==> config.mk <==
export PLATFORM = ihp-sg13g2
export DESIGN_NAME = uart_tx
export DESIGN_NICKNAME = d
export VERILOG_FILES = /design/src/rtl/uart_tx.sv
export SDC_FILE = /design/constraint.sdc
export NUM_CORES = 1
export LEC_CHECK = 0
export BUFFER_PORTS_ARGS = -buffer_cell sg13g2_buf_4
export CAP_MARGIN = 30
export CORE_UTILIZATION = 35
export CTS_CLUSTER_SIZE = 6
export DETAILED_ROUTE_END_ITERATION = 8
export PLACE_DENSITY = 0.61
export SLEW_MARGIN = 20
export SYNTH_ARGS = -nofsm -noshare
export SYNTH_HDL_FRONTEND = slang
export SYNTH_SLANG_ARGS = --single-unit
==> constraint.sdc <==
create_clock -name clk -period 3 [get_ports clk]
set_input_delay 0.3 -clock clk [delete_from_list [all_inputs] [get_ports clk]]
set_output_delay 0.3 -clock clk [all_outputs]
set_load 0.01 [all_outputs]
==> src/rtl/uart_tx.sv <==
// uart_tx: 8-bit UART transmitter, LSB first, optional even parity, one-entry holding buffer.
// Each line bit lasts clks_per_bit+1 clocks; clks_per_bit is latched when a frame starts.
module uart_tx #(
  parameter int unsigned PARITY_EN = 1
) (
  input  logic       clk,
  input  logic       rst,
  input  logic [9:0] clks_per_bit,
  input  logic [7:0] data_in,
  input  logic       tx_valid,
  output logic       tx_ready,
  output logic       TX,
  output logic       busy,
  output logic       tx_done
);

  typedef enum logic [2:0] {
    IDLE   = 3'd0,
    START  = 3'd1,
    DATA   = 3'd2,
    PARITY = 3'd3,
    STOP   = 3'd4
  } state_t;

  state_t     state_q, state_d;
  logic [9:0] cnt_q, cnt_d;
  logic [9:0] cpb_q, cpb_d;
  logic [2:0] idx_q, idx_d;
  logic [7:0] shift_q, shift_d;
  logic       par_q, par_d;
  logic [7:0] buf_q, buf_d;
  logic       buf_full_q, buf_full_d;
  logic       ready_q;
  logic       tx_q, tx_d;

  logic       bit_end;
  logic       accept;
  logic       load;

  assign bit_end = (cnt_q == cpb_q);
  assign accept  = tx_valid && ready_q;

  // Next-state and datapath; a frame is (re)loaded from the buffer in IDLE or at the end of STOP.
  always_comb begin
    state_d = state_q;
    cpb_d   = cpb_q;
    idx_d   = idx_q;
    shift_d = shift_q;
    par_d   = par_q;
    load    = 1'b0;

    case (state_q)
      IDLE: begin
        if (buf_full_q) begin
          load = 1'b1;
        end
      end
      START: begin
        if (bit_end) begin
          state_d = DATA;
          idx_d   = 3'd0;
        end
      end
      DATA: begin
        if (bit_end) begin
          shift_d = {1'b0, shift_q[7:1]};
          idx_d   = idx_q + 3'd1;
          if (idx_q == 3'd7) begin
            state_d = (PARITY_EN != 0) ? PARITY : STOP;
          end
        end
      end
      PARITY: begin
        if (bit_end) begin
          state_d = STOP;
        end
      end
      STOP: begin
        if (bit_end) begin
          if (buf_full_q) begin
            load = 1'b1;
          end else begin
            state_d = IDLE;
          end
        end
      end
      default: begin
        state_d = IDLE;
      end
    endcase

    cnt_d = ((state_q == IDLE) || bit_end) ? 10'd0 : cnt_q + 10'd1;

    if (load) begin
      state_d = START;
      cpb_d   = clks_per_bit;
      shift_d = buf_q;
      par_d   = ^buf_q;
      idx_d   = 3'd0;
    end

    // Line level is derived from the next state so TX itself comes straight off a flop.
    case (state_d)
      START:   tx_d = 1'b0;
      DATA:    tx_d = shift_d[0];
      PARITY:  tx_d = par_d;
      default: tx_d = 1'b1;
    endcase
  end

  always_comb begin
    buf_d      = buf_q;
    buf_full_d = buf_full_q;
    if (load) begin
      buf_full_d = 1'b0;
    end
    if (accept) begin
      buf_d      = data_in;
      buf_full_d = 1'b1;
    end
  end

  always_ff @(posedge clk) begin
    if (rst) begin
      state_q    <= IDLE;
      cnt_q      <= 10'd0;
      cpb_q      <= 10'd0;
      idx_q      <= 3'd0;
      shift_q    <= 8'd0;
      par_q      <= 1'b0;
      buf_q      <= 8'd0;
      buf_full_q <= 1'b0;
      ready_q    <= 1'b0;
      tx_q       <= 1'b1;
    end else begin
      state_q    <= state_d;
      cnt_q      <= cnt_d;
      cpb_q      <= cpb_d;
      idx_q      <= idx_d;
      shift_q    <= shift_d;
      par_q      <= par_d;
      buf_q      <= buf_d;
      buf_full_q <= buf_full_d;
      ready_q    <= ~buf_full_d;
      tx_q       <= tx_d;
    end
  end

  assign tx_ready = ready_q && !rst;
  assign TX       = tx_q;
  assign busy     = (state_q != IDLE) && !rst;
  assign tx_done  = (state_q == STOP) && bit_end && !rst;

endmodule

==> ihp-sg13g2_excerpts/config.mk <==
# Some lines of ihp-sg13g2/config.mk
# The design's config.mk overrides what is set with ?=.
export DONT_USE_CELLS += \
sg13g2_lgcp_1 \
sg13g2_sighold \
sg13g2_slgcp_1 \
sg13g2_dfrbp_2
export IO_PLACER_V ?= Metal2
export IO_PLACER_H ?= Metal3
export CORE_MARGIN ?= 17.5
export PLACE_DENSITY ?= 0.65
export MIN_ROUTING_LAYER    ?= Metal2
export MAX_ROUTING_LAYER    ?= Metal5
==> ihp-sg13g2_excerpts/tech.lef <==
# Some lines of ihp-sg13g2/lef/sg13g2_tech.lef
LAYER Metal1
  TYPE ROUTING ;
  DIRECTION HORIZONTAL ;
  PITCH 0.42 ;
  WIDTH 0.16 ;
END Metal1
LAYER Metal2
  TYPE ROUTING ;
  DIRECTION VERTICAL ;
  PITCH 0.48 ;
  WIDTH 0.20 ;
END Metal2
LAYER Metal3
  TYPE ROUTING ;
  DIRECTION HORIZONTAL ;
  PITCH 0.42 ;
  WIDTH 0.20 ;
END Metal3
LAYER Metal4
  TYPE ROUTING ;
  DIRECTION VERTICAL ;
  PITCH 0.48 ;
  WIDTH 0.20 ;
END Metal4
LAYER Metal5
  TYPE ROUTING ;
  DIRECTION HORIZONTAL ;
  PITCH 0.42 ;
  WIDTH 0.20 ;
END Metal5
# Some lines of ihp-sg13g2/lef/sg13g2_stdcell.lef
SITE CoreSite
  CLASS CORE ;
  SIZE 0.48 BY 3.78 ;
END CoreSite
==> ihp-sg13g2_excerpts/setRC.tcl <==
# Some lines of ihp-sg13g2/setRC.tcl
# Resistance in kohm and capacitance in pF, per um of wire. Final timing uses extracted values instead.
set_layer_rc -layer Metal2 -resistance 2.53519E-03 -capacitance 1.69121E-04
set_layer_rc -layer Metal3 -resistance 1.54329E-03 -capacitance 1.82832E-04
set_layer_rc -layer Metal4 -resistance 6.31424E-04 -capacitance 1.66454E-04
set_layer_rc -layer Metal5 -resistance 6.84051E-04 -capacitance 8.57431E-05
set_wire_rc -signal -resistance 2.07259E-03 -capacitance 1.73072E-04
set_wire_rc -clock -resistance 2.48603E-03 -capacitance 1.44812E-04
==> ihp-sg13g2_excerpts/cells.lib <==
/* Excerpt of the cell library that the flow read, with its values unchanged. Cells: for some kinds
   of gate, the type with the most instances after synthesis (run 1). It also covers part of the
   worst setup path after synthesis (run 1). Some of that path's arcs have their delay table, with
   only the index points near the path's slews and loads. Of an arc's conditions, only those that
   set its delay on the path are kept. Further tables are examples, with their first few index
   points only. Other cells, attributes and tables are omitted. */
/* ihp-sg13g2/lib/sg13g2_stdcell_typ_1p20V_25C.lib */
library (sg13g2_stdcell_typ_1p20V_25C) {
  delay_model : table_lookup;
  capacitive_load_unit (1,pf);
  leakage_power_unit : "1pW";
  time_unit : "1ns";
  voltage_unit : "1V";
  nom_temperature : 25;
  nom_voltage : 1.2;
  operating_conditions (sg13g2_stdcell_typ_1p20V_25C) {
    process : 1;
    temperature : 25;
    voltage : 1.2;
  }
  power_lut_template (POWER_7x7ds1) {
    variable_1 : input_transition_time;
    variable_2 : total_output_net_capacitance;
  }
  lu_table_template (TIMING_DELAY_7x7ds1) {
    variable_1 : input_net_transition;
    variable_2 : total_output_net_capacitance;
  }
  power_lut_template (passive_POWER_7x1ds1) {
    variable_1 : input_transition_time;
  }
  cell (sg13g2_a21oi_1) {
    area : 9.072;
    cell_leakage_power : 114.477;
    pin (Y) {
      direction : "output";
      function : "!((A1*A2)+B1)";
    }
    pin (A1) {
      direction : "input";
      capacitance : 0.00301392;
    }
    pin (A2) {
      direction : "input";
      capacitance : 0.00304949;
    }
    pin (B1) {
      direction : "input";
      capacitance : 0.00287829;
    }
  }
  cell (sg13g2_a21oi_2) {
    area : 14.5152;
    pin (Y) {
      direction : "output";
      function : "!((A1*A2)+B1)";
      timing () {
        related_pin : "A2";
        timing_sense : negative_unate;
        timing_type : combinational;
        cell_fall (TIMING_DELAY_7x7ds1) {
          index_1 ("0.0186, 0.0966");
          index_2 ("0.001, 0.0468, 0.078");
          values ( \
            "0.0407251, 0.137925, 0.202065", \
            "0.0687005, 0.175312, 0.239961" \
          );
        }
      }
    }
    pin (A1) {
      direction : "input";
      capacitance : 0.00581304;
    }
    pin (A2) {
      direction : "input";
      capacitance : 0.00608028;
    }
    pin (B1) {
      direction : "input";
      capacitance : 0.00564011;
    }
  }
  cell (sg13g2_buf_4) {
    area : 14.5152;
    pin (X) {
      direction : "output";
      function : "A";
      timing () {
        related_pin : "A";
        timing_sense : positive_unate;
        timing_type : combinational;
        cell_fall (TIMING_DELAY_7x7ds1) {
          index_1 ("0.0186, 0.0966");
          index_2 ("0.001, 0.0936");
          values ( \
            "0.0624446, 0.126646", \
            "0.0998451, 0.165055" \
          );
        }
      }
    }
    pin (A) {
      direction : "input";
      capacitance : 0.00370215;
    }
  }
  cell (sg13g2_dfrbpq_1) {
    area : 48.9888;
    cell_leakage_power : 510.516;
    pin (Q) {
      direction : "output";
      function : "IQ";
      timing () {
        related_pin : "CLK";
        timing_sense : non_unate;
        timing_type : rising_edge;
        cell_fall (TIMING_DELAY_7x7ds1) {
          index_1 ("0.0186, 0.0966");
          index_2 ("0.001, 0.0234, 0.039");
          values ( \
            "0.154285, 0.209118, 0.243731", \
            "0.191894, 0.246853, 0.281603" \
          );
        }
      }
    }
    pin (CLK) {
      direction : "input";
      capacitance : 0.00276968;
      internal_power () {
        rise_power (passive_POWER_7x1ds1) {
          index_1 ("0.0186, 0.0966");
          values ( \
            "0.0110468, 0.0106605" \
          );
        }
      }
    }
    pin (D) {
      direction : "input";
      capacitance : 0.00141962;
    }
    pin (RESET_B) {
      direction : "input";
      capacitance : 0.00508666;
    }
    ff (IQ,IQN) {
      clear : "RESET_B'";
      clocked_on : "CLK";
      next_state : "D";
    }
  }
  cell (sg13g2_mux2_1) {
    area : 18.144;
    pin (X) {
      direction : "output";
      function : "(!S*A0)+(S*A1)";
      timing () {
        related_pin : "S";
        timing_sense : negative_unate;
        timing_type : combinational;
        when : "(A0 * !A1)";
        cell_rise (TIMING_DELAY_7x7ds1) {
          index_1 ("0.0186, 0.0966");
          index_2 ("0.001, 0.0234");
          values ( \
            "0.115562, 0.184804", \
            "0.148863, 0.218209" \
          );
        }
      }
    }
    pin (A0) {
      direction : "input";
      capacitance : 0.00278055;
    }
    pin (A1) {
      direction : "input";
      capacitance : 0.00288461;
    }
    pin (S) {
      direction : "input";
      capacitance : 0.00505031;
    }
  }
  cell (sg13g2_nand2_1) {
    area : 7.2576;
    cell_leakage_power : 81.2456;
    pin (Y) {
      direction : "output";
      function : "!(A*B)";
      internal_power () {
        related_pin : "B";
        rise_power (POWER_7x7ds1) {
          index_1 ("0.0186, 0.0966, 0.174");
          index_2 ("0.001, 0.0234, 0.039");
          values ( \
            "0.00191815, 0.00206323, 0.00203896", \
            "0.00176814, 0.00192937, 0.00193448", \
            "0.00188254, 0.00186873, 0.00190522" \
          );
        }
      }
    }
    pin (A) {
      direction : "input";
      capacitance : 0.00288593;
    }
    pin (B) {
      direction : "input";
      capacitance : 0.00297812;
    }
  }
  cell (sg13g2_nand3b_1) {
    area : 12.7008;
    pin (Y) {
      direction : "output";
      function : "!(!A_N*B*C)";
      timing () {
        related_pin : "A_N";
        timing_sense : positive_unate;
        timing_type : combinational;
        cell_fall (TIMING_DELAY_7x7ds1) {
          index_1 ("0.174, 0.3294, 0.6408");
          index_2 ("0.001, 0.0234, 0.039");
          values ( \
            "0.127132, 0.265134, 0.35891", \
            "0.155041, 0.292877, 0.386609", \
            "0.192686, 0.330485, 0.424028" \
          );
        }
      }
    }
    pin (A_N) {
      direction : "input";
      capacitance : 0.00222256;
    }
    pin (B) {
      direction : "input";
      capacitance : 0.00297309;
    }
    pin (C) {
      direction : "input";
      capacitance : 0.00298984;
    }
  }
  cell (sg13g2_nor2_1) {
    area : 7.2576;
    cell_leakage_power : 82.9235;
    pin (Y) {
      direction : "output";
      function : "!(A+B)";
    }
    pin (A) {
      direction : "input";
      capacitance : 0.00304068;
    }
    pin (B) {
      direction : "input";
      capacitance : 0.00291906;
    }
  }
  cell (sg13g2_nor4_2) {
    area : 21.7728;
    pin (Y) {
      direction : "output";
      function : "!(A+B+C+D)";
      timing () {
        related_pin : "C";
        timing_sense : negative_unate;
        timing_type : combinational;
        cell_rise (TIMING_DELAY_7x7ds1) {
          index_1 ("0.0186, 0.0966");
          index_2 ("0.001, 0.0468, 0.078");
          values ( \
            "0.0914896, 0.366506, 0.550948", \
            "0.115165, 0.392629, 0.577629" \
          );
        }
      }
    }
    pin (A) {
      direction : "input";
      capacitance : 0.00575888;
    }
    pin (B) {
      direction : "input";
      capacitance : 0.00571716;
    }
    pin (C) {
      direction : "input";
      capacitance : 0.00567206;
    }
    pin (D) {
      direction : "input";
      capacitance : 0.00553397;
    }
  }
  cell (sg13g2_xor2_1) {
    area : 14.5152;
    cell_leakage_power : 184.817;
    pin (X) {
      direction : "output";
      function : "(A^B)";
      timing () {
        related_pin : "B";
        timing_sense : positive_unate;
        timing_type : combinational;
        when : "!A";
        cell_fall (TIMING_DELAY_7x7ds1) {
          index_1 ("0.0186, 0.0966");
          index_2 ("0.001, 0.0234");
          values ( \
            "0.0809645, 0.141876", \
            "0.112178, 0.174534" \
          );
        }
      }
    }
    pin (A) {
      direction : "input";
      capacitance : 0.00574527;
    }
    pin (B) {
      direction : "input";
      capacitance : 0.00513561;
    }
  }
}
After elaboration in Yosys (flattened, before gate mapping) --
Cells that the tools add are included.
Storage, ports and cells: output and inout bits 4, bits in latches 0, RAM bits 0, flip-flop bits (word level) 46, word-level logic and storage cells 63, memories 0, input port bits 21, memory bits (read-only) 0
Operators by class: div/mod/pow operators 0, multipliers 0, order comparisons 0, muxes and demuxes 21, reductions and logical operators 17, add/subtract/negate cells 2, equality and inequality tests 11, bitwise gates (word level) 1, shift-type cells 0
Operator list (number):
- 2-to-1 mux 3 bit | 9
- 2-to-1 mux 8 bit | 3
- one-hot mux 3 bit (5 select lines) | 1
- equality test 3 x 2 -> 1 bit (second input constant) | 4
- adder 10 x 1 -> 10 bit (second input constant) | 1
- equality test 10 bit | 1
- parity 8 bit | 1
- equality test 3 x 1 -> 1 bit (second input constant) | 2
- equality test 3 bit (second input constant) | 2
- one-hot mux 3 bit (2 select lines) | 1
- nonzero test 2 bit | 3
- logical AND 1 bit | 5
- 2-to-1 mux 1 bit | 5
- != test 2 bit (second input constant) | 2
- OR reduction 2 bit | 2
- adder 3 x 1 -> 3 bit (second input constant) | 1
- zero test 3 bit | 1
- one-hot mux 1 bit (3 select lines) | 1
- AND reduction 3 bit | 1
- nonzero test 3 bit | 1
- one-hot mux 1 bit (2 select lines) | 1
- AND reduction 2 bit | 1
- zero test 1 bit | 1
- logical OR 1 bit | 1
- inverter 1 bit | 1

Depth between registers and ports, before layout --
Gate-level depths: netlist (run 1).
depth after elaboration 7, depth in mapped cells 8

Worst setup path after synthesis (run 1) --
No wires, ideal clock.
path kind reg-to-reg, start register cnt_q[6], end register tx_q (netlist: TX), required time 2.872 ns, library setup time 0.128 ns, arrival 1.157 ns, slack 1.715 ns, cell stages (with the launch flop) 9, buffers on the path 1, clock period less this slack 1.285 ns, path through dfrbpq_1 -> xor2_1 -> nor4_2 -> nand4_1 -> nand3b_1 -> buf_4 -> mux2_1 -> a21oi_2 -> a22oi_1
On the way: cells in the longest elaborated chain, start to end 6
Ends and longest elaborated chain:
- start: declaration | line 26 | logic [9:0] cnt_q, cnt_d;
- start signal: assignment | line 137 | cnt_q <= cnt_d;
- equality test 10 bit * | line 40 | assign bit_end = (cnt_q == cpb_q);
- 2-to-1 mux 3 bit (tied with other cells) | line 79 | if (bit_end) begin
- one-hot mux 3 bit (5 select lines) or one-hot mux 1 bit (2 select lines) (tied branches) | line 52 | case (state_q)
- 2-to-1 mux 3 bit | line 94 | if (load) begin
- equality test 3 x 2 -> 1 bit or equality test 3 x 1 -> 1 bit (tied branches) | line 103 | case (state_d)
- one-hot mux 1 bit (3 select lines) * | line 103
- end signal: assignment | line 145 | tx_q <= tx_d;
- end: declaration | line 34 | logic tx_q, tx_d;
Every way passes the cells marked *; elsewhere a longest branch is shown, timed or not. The select of a mux whose other input is x is not followed. A chain may end at the register's enable or synchronous reset.

Worst setup path in the final report (run 1) --
start register cnt_q[1], end output tx_done
On the way: cells in the longest elaborated chain, start to end 3
Ends and longest elaborated chain:
- equality test 10 bit | line 40
- logical AND 1 bit (2 in series) | line 152 | assign tx_done = (state_q == STOP) && bit_end && !rst;
- end: declaration | line 14 | output logic tx_done
No other way between the ends.

Cells and area after synthesis (run 1), for the excerpt's cell types --
Instances and area:
- dfrbpq_1 | number 46, total area 2253.5 µm²
- nand2_1 | number 45, total area 326.6 µm²
- a21oi_1 | number 30, total area 272.2 µm²
- nor2_1 | number 18, total area 130.6 µm²
- xor2_1 | number 15, total area 217.7 µm²
- buf_4 | number 4, total area 58.1 µm²
- nor4_2 | number 2, total area 43.5 µm²
- mux2_1 | number 2, total area 36.3 µm²
- a21oi_2 | number 2, total area 29.0 µm²
- nand3b_1 | number 1, total area 12.7 µm²
- types not in the excerpt (18) | number 87, total area 876.0 µm²
- total | number 252, total area 4256.2 µm²

Slew, load and delay along the worst setup path after synthesis (run 1) --
No wires, ideal clock.
Start of the path: path kind reg-to-reg, clock arrival at the launching flip-flop 0.0000 ns
Arc by arc:
- dfrbpq_1 | timing arc CLK -> Q, edges rise -> fall, input transition 0.0000 ns, fanout 5, load capacitance 0.0193 pF, cell delay 0.1901 ns
- xor2_1 | timing arc B -> X, edges fall -> fall, input transition 0.0670 ns, fanout 1, load capacitance 0.0056 pF, cell delay 0.1131 ns
- nor4_2 | timing arc C -> Y, edges fall -> rise, input transition 0.0649 ns, fanout 1, load capacitance 0.0029 pF, cell delay 0.1170 ns
- nand4_1 | timing arc A -> Y, edges rise -> fall, input transition 0.0911 ns, fanout 5, load capacitance 0.0173 pF, cell delay 0.2169 ns
- nand3b_1 | timing arc A_N -> Y, edges fall -> fall, input transition 0.2245 ns, fanout 1, load capacitance 0.0036 pF, cell delay 0.1519 ns
- buf_4 | timing arc A -> X, edges fall -> fall, input transition 0.0657 ns, fanout 8, load capacitance 0.0250 pF, cell delay 0.1018 ns
- mux2_1 | timing arc S -> X, edges fall -> rise, input transition 0.0352 ns, fanout 1, load capacitance 0.0062 pF, cell delay 0.1387 ns
- a21oi_2 | timing arc A2 -> Y, edges rise -> fall, input transition 0.0437 ns, fanout 2, load capacitance 0.0060 pF, cell delay 0.0606 ns
- a22oi_1 | timing arc A1 -> Y, edges fall -> rise, input transition 0.0474 ns, fanout 1, load capacitance 0.0014 pF, cell delay 0.0668 ns
At the end point: arrival 1.1569 ns, required time 2.8723 ns, slack 1.7153 ns

==> results of run 1 <==
-- cell usage in the layout, fill, tap and decap left out, drive strengths merged --
master and n:
a21o 5, a21oi 32, a221oi 2, a22oi 10, and2 4, and3 4
buf 48, dfrbpq 46, inv 11, mux2 2, nand2 45, nand2b 3
nand3 13, nand3b 1, nand4 2, nor2 19, nor2b 2, nor3 6
nor4 3, o21ai 3, tiehi 46, xnor2 12, xor2 15
-- sequential cells by signal (all words and copies together) (netlist names) --
register and flops:
state_q 3, cnt_q 10, cpb_q 10, ready_q 1, buf_full_q 1, TX 1, idx_q 3, par_q 1
buf_q 8, shift_q 8
-- per-stage QoR --
stage | hold WS, ps | setup slack [ps] | instances
global placement | 290 | 1290 | 323
floorplan | 277 | 1720 | 297
global route | 208 | 924 | 334
CTS | 217 | 1100 | 334
finish | 225 | 1140 | 334
detailed placement | 294 | 1260 | 323
-- logic make-up (layout without fill, tap and decap cells) --
logic type | after synthesis | in the layout | share of synthesized area
compound gates | 52 | 52 | 0.124
xor+xnor | 27 | 27 | 0.0921
buf+inv | 22 | 59 | 0.0414
flops | 46 | 46 | 0.529
mux | 2 | 2 | 0.00853
other cells | 1 | 46 | 0.00171
simple gates | 102 | 102 | 0.202
-- layout make-up --
cell class / instances / area (µm²) / share of cell area
clock buffer: 9 / 131 / 0.0258
clock inverter: 2 / 10.9 / 0.00215
inverter: 9 / 49.0 / 0.00969
multi-input combinational: 183 / 1820 / 0.360
sequential: 46 / 2250 / 0.446
tie: 46 / 334 / 0.0660
timing repair buffer: 39 / 457 / 0.0905
-- power groups by stage --
stage          Clock [µW]  Sequential [µW]  Combinational [µW]
2_1_floorplan           0              880                 103
3_3_place_gp            0              885                 138
3_5_place_dp            0              885                 139
4_1_cts               259              874                 140
5_1_grt               286              875                 156
6_report              250              874                 139
-- how the worst max path moves through the flow --
stage                     endpoint  cells past startpoint
after floorplan                 TX                      8
after global placement          TX                      7
after detailed placement        TX                      8
after CTS                  tx_done                      6
after global routing       tx_done                      6
final                      tx_done                      6
-- layer usage --
metal   up-vias  part of all wire  global-route usage
Metal5        -                 0                   0
Metal4        0             0.013                   0
Metal3       20              0.45              0.0736
Metal2      781              0.54               0.117
Metal1     1002                 -                   -
-- worst reg2reg max path, delay by kind of cell, from the launching register on --
| kind | cells | stage delay [ps] |
|---|---|---|
| xor+xnor | 1 | 150 |
| simple gates | 3 | 690 |
| buf+inv | 2 | 280 |
| compound gates | 2 | 260 |
| flops | 1 | 240 |
==> flow_summary.json, run 1 <==
{
  "status": "finished clean",
  "design_area_um2": 5050,
  "min_period_ps": 1860,
  "crit_arrival_ps": 1560,
  "critPathBufInv": 3,
  "synth_ff_type": "dfrbpq_1",
  "fin_crit_sh": 0.620,
  "coreArea_um2": 11600,
  "post-cts-setup-buffers": 0,
  "drcViolationCount": 0,
  "ioPinCount": 25,
  "grt_pass1_vias": 1864,
  "critPathRequiredTime_ps": 2700,
  "power.leakage_uw": 0.425,
  "max-cap-violations": 0,
  "post_cts_resized": 0,
  "crit_fanout": 8,
  "hold_depth": 2,
  "synth_commonest_cells": "dfrbpq_1, nand2_1, a21oi_1",
  "ys_warn_count": 1,
  "diodes": 0,
  "path_delay_family": "simple AND/OR/NAND/NOR gates",
  "grt_usage": 0.0462,
  "startpoint": "cnt_q[1]",
  "synth_area_leaders": "dfrbpq_1, nand2_1, a21oi_1",
  "ys_types": 28,
  "placement_rows": 28,
  "vias_per_cell": 5.40,
  "utilization": 0.434,
  "r2r_cells": 8,
  "drtPass1Iterations": 4,
  "cts_sinks": 46,
  "die_area_um2": 21100,
  "hp-class": "in -> reg",
  "antenna_found_initial": 0,
  "min_from": "rst",
  "clk-insertion-delay-late_ps": 230,
  "placed_area_um2": 4910,
  "fill_cells": 736,
  "ys_seq_area_frac": 0.529,
  "rsz0062_at_grt": "false",
  "cts_tree": "built",
  "worst_slew_pin_slew_ps": 396,
  "wl_metal2_mm": 3.64,
  "drt-total-wl_mm": 6.76,
  "skew_ps": 5.25,
  "synth_top_area_frac": 0.529,
  "yosys.area.top_type": "dfrbpq_1",
  "place_hpwl_mm": 5.22,
  "die_h_um": 145,
  "hold_viol": 0,
  "drtAntennaViolNets": 0,
  "drtIter0Drc": 93,
  "slew_violations": 0,
  "p_per_area_nw_per_um2": 250,
  "p_int_uw": 1030,
  "cp-end-kind": "output port",
  "setup.worst_path.start_class": "register",
  "fanout_violations": 0,
  "grt_max_degree": 9,
  "h-tree-depth": 3,
  "area_growth_pct": 18.8,
  "r2r_start": "cnt_q[1]",
  "nets": 355,
  "critPathKind": "reg -> out",
  "grt_pass1_wl_mm": 11.1,
  "pwr-share-seq": 0.692,
  "cts_buffers": 9,
  "setup_violations": 0,
  "routed-wl-metal4_um": 86,
  "post-synth-top-count-cell": "dfrbpq_1",
  "combPwrFrac": 0.110,
  "crit_slowest_cell": "nand4_1",
  "path_cells": "inv_1 -> a221oi_1 -> nand4_1 -> buf_1 -> nor3_1 -> buf_4",
  "reg2reg_to": "TX",
  "relSlewSlack": 0.842,
  "wl_metal3_mm": 3.03,
  "die_w_um": 145,
  "grt_overflow": 0,
  "vdd_drop_max_v": 0.00490,
  "clockBufferDepth": 2,
  "avgSynthCellArea_um2": 16.9,
  "nWellTaps": 0,
  "fmax_mhz": 537,
  "min_to": "cpb_q[2]",
  "synth_area_um2": 4260,
  "cts-root-buf": "buf_4",
  "start_util": 0.366,
  "io_buffers": 24,
  "synth-seq-cells": 46,
  "swShare": 0.182,
  "holdBufCountCts": 0,
  "synthCells": 252,
  "setup-tns-final_ps": 0,
  "max_stage_delay_ps": 390,
  "rrSetupSlack_ps": 1260,
  "clockPowerShare": 0.198,
  "switchingPower_uw": 230,
  "layout-drive-gt1-share": 0.114,
  "gp_congestion": 0.479,
  "total_power_uw": 1260,
  "wl_per_cell_um": 20.2,
  "num_vias": 1803,
  "clk_pin_slew_ps": 50
}
No activity file was read; power rests on OpenSTA's default activity.
==> run 2: changes to the inputs <==
--- a/config.mk
+++ b/config.mk
@@ -5,12 +5,13 @@
 export SDC_FILE = /design/constraint.sdc
 export NUM_CORES = 1
 export LEC_CHECK = 0
+export ABC_AREA = 1
 export BUFFER_PORTS_ARGS = -buffer_cell sg13g2_buf_4
 export CAP_MARGIN = 30
 export CORE_UTILIZATION = 35
 export CTS_CLUSTER_SIZE = 6
 export DETAILED_ROUTE_END_ITERATION = 8
-export PLACE_DENSITY = 0.61
+export PLACE_DENSITY = 0.63
 export SLEW_MARGIN = 20
 export SYNTH_ARGS = -nofsm -noshare
 export SYNTH_HDL_FRONTEND = slang
==> constraint.sdc (replaced) <==
create_clock -name clk -period 1.65 [get_ports clk]
set_input_delay 0.165 -clock clk [delete_from_list [all_inputs] [get_ports clk]]
set_output_delay 0.165 -clock clk [all_outputs]
set_load 0.01 [all_outputs]
==> flow_summary.json, run 2 <==
{
  "setup_violations": 0,
  "multi_input_area_um2": 1570,
  "path_cells": "xnor2_1 -> nand2_1 -> nor2_1 -> nand3_1 -> nand2_2 -> nand2_2 -> buf_1 -> buf_1 -> o21ai_1 -> a21oi_1",
  "utilization": 0.432,
  "cts-root-buf": "buf_4",
  "max_stage_delay_ps": 220,
  "crit_slowest_cell": "dfrbpq_1",
  "post-synth-top-count-cell": "dfrbpq_1",
  "clk_pin_slew_ps": 40,
  "layout-drive-gt1-share": 0.117,
  "path_delay_family": "simple AND/OR/NAND/NOR gates",
  "clockBufferDepth": 2,
  "drt-total-wl_mm": 6.22,
  "min_period_ps": 1420,
  "setup-tns-final_ps": 0,
  "drcViolationCount": 0,
  "wl_metal2_mm": 3.38,
  "reg.largest.list": "cnt_q x10, cpb_q x10",
  "drtIter0Drc": 84,
  "wl_per_cell_um": 18.2,
  "r2r_cells": 10,
  "setup.worst_path.start_class": "register",
  "max-cap-violations": 0,
  "relSlewSlack": 0.892,
  "post-cts-setup-buffers": 0,
  "area_growth_pct": 20.5,
  "wl_metal3_mm": 2.74,
  "synth-seq-cells": 46,
  "grt_pass1_vias": 1739,
  "start_util": 0.358,
  "synth_area_leaders": "dfrbpq_1, a21oi_1, nand2_1",
  "coreArea_um2": 11400,
  "fanout_violations": 0,
  "grt_overflow": 0,
  "nets": 362,
  "critPathKind": "reg -> reg",
  "die_h_um": 143,
  "fill_cells": 730,
  "min_from": "rst",
  "cts_buffers": 9,
  "synth_top_area_frac": 0.553,
  "ys_warn_count": 1,
  "die_area_um2": 20400,
  "nWellTaps": 0,
  "diodes": 0,
  "critPathBufInv": 2,
  "startpoint": "cnt_q[0]",
  "ioPinCount": 25,
  "fin_crit_sh": 0.861,
  "cts_tree": "built",
  "cp-end-kind": "register",
  "vdd_drop_max_v": 0.00419,
  "num_vias": 1731,
  "rrSetupSlack_ps": 230,
  "regArea_um2": 2250,
  "p_per_area_nw_per_um2": 461,
  "yosys.area.top_type": "dfrbpq_1",
  "synth_ff_type": "dfrbpq_1",
  "synth_area_um2": 4080,
  "worst-path-stages": 10,
  "worst_slew_pin_slew_ps": 270,
  "ys_types": 24,
  "ys_seq_area_frac": 0.553,
  "reg2reg_to": "cpb_q[9]",
  "synthCells": 256,
  "holdBufCountCts": 0,
  "r2r_start": "cnt_q[0]",
  "cts_sinks": 46,
  "die_w_um": 143,
  "power.leakage_uw": 0.416,
  "critPathRequiredTime_ps": 1760,
  "hp-class": "in -> reg",
  "io_buffers": 24,
  "drtAntennaViolNets": 0,
  "grt_max_degree": 9,
  "rsz0062_at_grt": "false",
  "placed_area_um2": 4770,
  "gp_congestion": 0.475,
  "hold_viol": 0,
  "final_cell_mix": "dfrbpq_1, tiehi, buf_4",
  "crit_fanout": 8,
  "status": "finished clean",
  "design_area_um2": 4910,
  "placement_rows": 28,
  "slew_violations": 0,
  "h-tree-depth": 3,
  "place_hpwl_mm": 4.97,
  "skew_ps": 4.53,
  "vias_per_cell": 5.08,
  "grt_usage": 0.0456,
  "top_layer": "Metal5",
  "grt_pass1_wl_mm": 10.2,
  "crit_end": "cpb_q[9]",
  "clk-insertion-delay-late_ps": 230,
  "routed-wl-metal4_um": 82,
  "drtPass1Iterations": 4,
  "synth_commonest_cells": "dfrbpq_1, nand2_1, a21oi_1, inv_1, nor2_1",
  "avgSynthCellArea_um2": 15.9,
  "post_cts_resized": 0,
  "antenna_found_initial": 0,
  "crit_arrival_ps": 1530,
  "fmax_mhz": 704
}
==> run 2: per-stage QoR <==
stage                     hold slack [ps]  total power, µW  std cells  worst slack [ps]
after floorplan                       268             1770        301               515
after global placement                291             1850        330               290
after detailed placement              293             1850        330               240
after CTS                            80.1             2290        341               227
after global routing                 68.5             2370        341              96.4
final                                90.7             2270        341               230
==> run 2: how the worst min path moves through the flow <==
stage / endpoint / cells past startpoint
after floorplan: cnt_q[0] / 1
after global placement: cpb_q[5] / 2
after detailed placement: cpb_q[1] / 2
after CTS: shift_q[6] / 2
after global routing: shift_q[6] / 2
final: shift_q[6] / 2
==> run 2: worst reg2reg max path, stage delays in order, from the launching register on <==
cell	delay (ps)
dfrbpq_1	220
xnor2_1	110
nand2_1	60
nor2_1	100
nand3_1	190
nand2_2	70
nand2_2	130
buf_1	150
buf_1	130
o21ai_1	100
a21oi_1	50
==> run 2: power by group <==
group / internal, µW / switching (µW)
Sequential: 1570 / 24.7
Combinational: 98.4 / 131
Clock: 204 / 234
Total: 1880 / 389
==> run 2: cells by family after synthesis <==
kind of cell / count (synthesis) / share of synthesized area
simple gates: 94 / 0.190
compound gates: 59 / 0.135
flops: 46 / 0.553
buf+inv: 39 / 0.0605
xor+xnor: 17 / 0.0605
other cells: 1 / 0.00178
==> run 2: final cells by class <==
cell class	instances	area share
Clock buffer	9	0.0266
Inverter	32	0.0362
Sequential cell	46	0.459
Tie cell	46	0.0679
Timing Repair Buffer	36	0.0886
Clock inverter	2	0.00222
Multi-Input combinational cell	170	0.320
==> run 2: layer usage <==
layer / up-vias / GRT usage
Metal3: 17 / 0.0731
Metal2: 718 / 0.114
Metal1: 993 / -
Metal5: - / 0
Metal4: 3 / 0
==> run 3: changes to the inputs <==
--- a/config.mk
+++ b/config.mk
@@ -8,6 +8,7 @@
 export ABC_AREA = 1
 export BUFFER_PORTS_ARGS = -buffer_cell sg13g2_buf_4
 export CAP_MARGIN = 30
+export CORE_ASPECT_RATIO = 0.9
 export CORE_UTILIZATION = 35
 export CTS_CLUSTER_SIZE = 6
 export DETAILED_ROUTE_END_ITERATION = 8
==> flow_summary.json, run 3 (synthesized netlist as in run 2, its figures left out) <==
{
  "min_period_ps": 1430,
  "start_util": 0.366,
  "fin_crit_sh": 0.867,
  "cts-root-buf": "buf_4",
  "cp-end-kind": "register",
  "drtAntennaViolNets": 0,
  "coreArea_um2": 11100,
  "total_power_uw": 2270,
  "hp-class": "in -> reg",
  "wl_per_cell_um": 18.3,
  "nets": 362,
  "placement_rows": 26,
  "h-tree-depth": 3,
  "final_cell_mix": "dfrbpq_1, tiehi, buf_4",
  "design_area_um2": 4930,
  "grt_pass1_vias": 1859,
  "dpl.cell_count": 329,
  "worst_slew_pin_slew_ps": 252,
  "clockBufferDepth": 2,
  "area_growth_pct": 20.8,
  "critPathRequiredTime_ps": 1760,
  "num_vias": 1747,
  "drtPass1Iterations": 4,
  "grt_overflow": 0,
  "ioPinCount": 25,
  "cts_tree": "built",
  "die_h_um": 137,
  "fin_ws_ps": 219,
  "final_cells": 341,
  "power.leakage_uw": 0.406,
  "rsz0062_at_grt": "true",
  "slew_violations": 0,
  "fanout_violations": 0,
  "place_hpwl_mm": 4.96,
  "layout-drive-gt1-share": 0.126,
  "setup_violations": 0,
  "critPathKind": "reg -> reg",
  "holdBufCountCts": 0,
  "fmax_mhz": 699,
  "crit_arrival_ps": 1540,
  "grt_usage": 0.0450,
  "crit_fanout": 8,
  "vias_per_cell": 5.12,
  "die_w_um": 149,
  "drtIter0Drc": 108,
  "io_buffers": 24,
  "drt-total-wl_mm": 6.25,
  "vdd_drop_max_v": 0.0157,
  "gp_congestion": 0.473,
  "skew_ps": 2.43,
  "setup.worst_path.start_class": "register",
  "hold_viol": 0,
  "drcViolationCount": 0,
  "reg.largest.list": "cnt_q x10, cpb_q x10",
  "status": "finished clean",
  "clk-insertion-delay-late_ps": 230,
  "diodes": 0,
  "cts_sinks": 46,
  "relSlewSlack": 0.899,
  "grt_pass1_wl_mm": 10.4,
  "pre_cts_ws_ps": 156,
  "placed_area_um2": 4760,
  "cts_buffers": 9,
  "antenna_found_initial": 0,
  "grt_max_degree": 9,
  "p_per_area_nw_per_um2": 461,
  "die_area_um2": 20400,
  "nWellTaps": 0,
  "max-cap-violations": 0,
  "clk_pin_slew_ps": 40
}
[run 3: cell count changes in the layout (fill, tap and decap cells not counted)]
cell / previous run / this run
nor4_1: 1 / 0
buf_2: 0 / 2
buf_1: 12 / 10
nor4_2: 0 / 1
[run 3: report_power, final]
part           total [µW]  switching (µW)  internal (µW)
Clock                 438             234            204
Sequential           1600            23.0           1570
Combinational         238             137            101
[run 3: layout make-up]
cell class / count / area (µm²)
Timing Repair Buffer: 36 / 439
Clock inverter: 2 / 10.9
Fill cell: 686 / 6210
Inverter: 32 / 178
Multi-Input combinational cell: 170 / 1580
Clock buffer: 9 / 131
Sequential cell: 46 / 2250
Tie cell: 46 / 334
[run 3: routing by layer]
layer	wire, µm	GRT usage	vias up
Metal1	-	-	1001
Metal2	3160	0.104	725
Metal3	3010	0.0784	21
Metal4	73	0	0
Metal5	0	0	-
[run 3: through the flow]
stage / utilization / hold slack, ps / setup TNS [ps]
2_1_floorplan: - / 268 / 0
3_3_place_gp: 0.428 / 288 / 0
3_5_place_dp: 0.428 / 292 / 0
4_1_cts: 0.441 / 74.7 / 0
5_1_grt: 0.443 / 72.9 / -3.42
6_report: 0.443 / 93.3 / 0
[run 3: critical path: stages (launching register included)]
cell	delay, ps
dfrbpq_1	220
xnor2_1	140
nand2_1	80
nor2_1	90
nand3_1	190
nand2_2	70
nand2_2	80
buf_2	130
buf_1	150
o21ai_1	120
a21oi_1	50
[run 3: worst paths after layout]
check	start	to	slack (ps)	cells after the start
setup / recovery	cnt_q[0]	cpb_q[6]	220	10
hold / removal	rst	state_q[1]	90	2
setup reg to reg	cnt_q[0]	cpb_q[6]	220	10
hold reg to reg	cpb_q[3]	cpb_q[3]	300	2
[run 3: timing repair]
item | in CTS | in global routing
setup endpoints to repair | 0 | 3
setup buffers | 0 | 1
gates resized for setup | 0 | 3
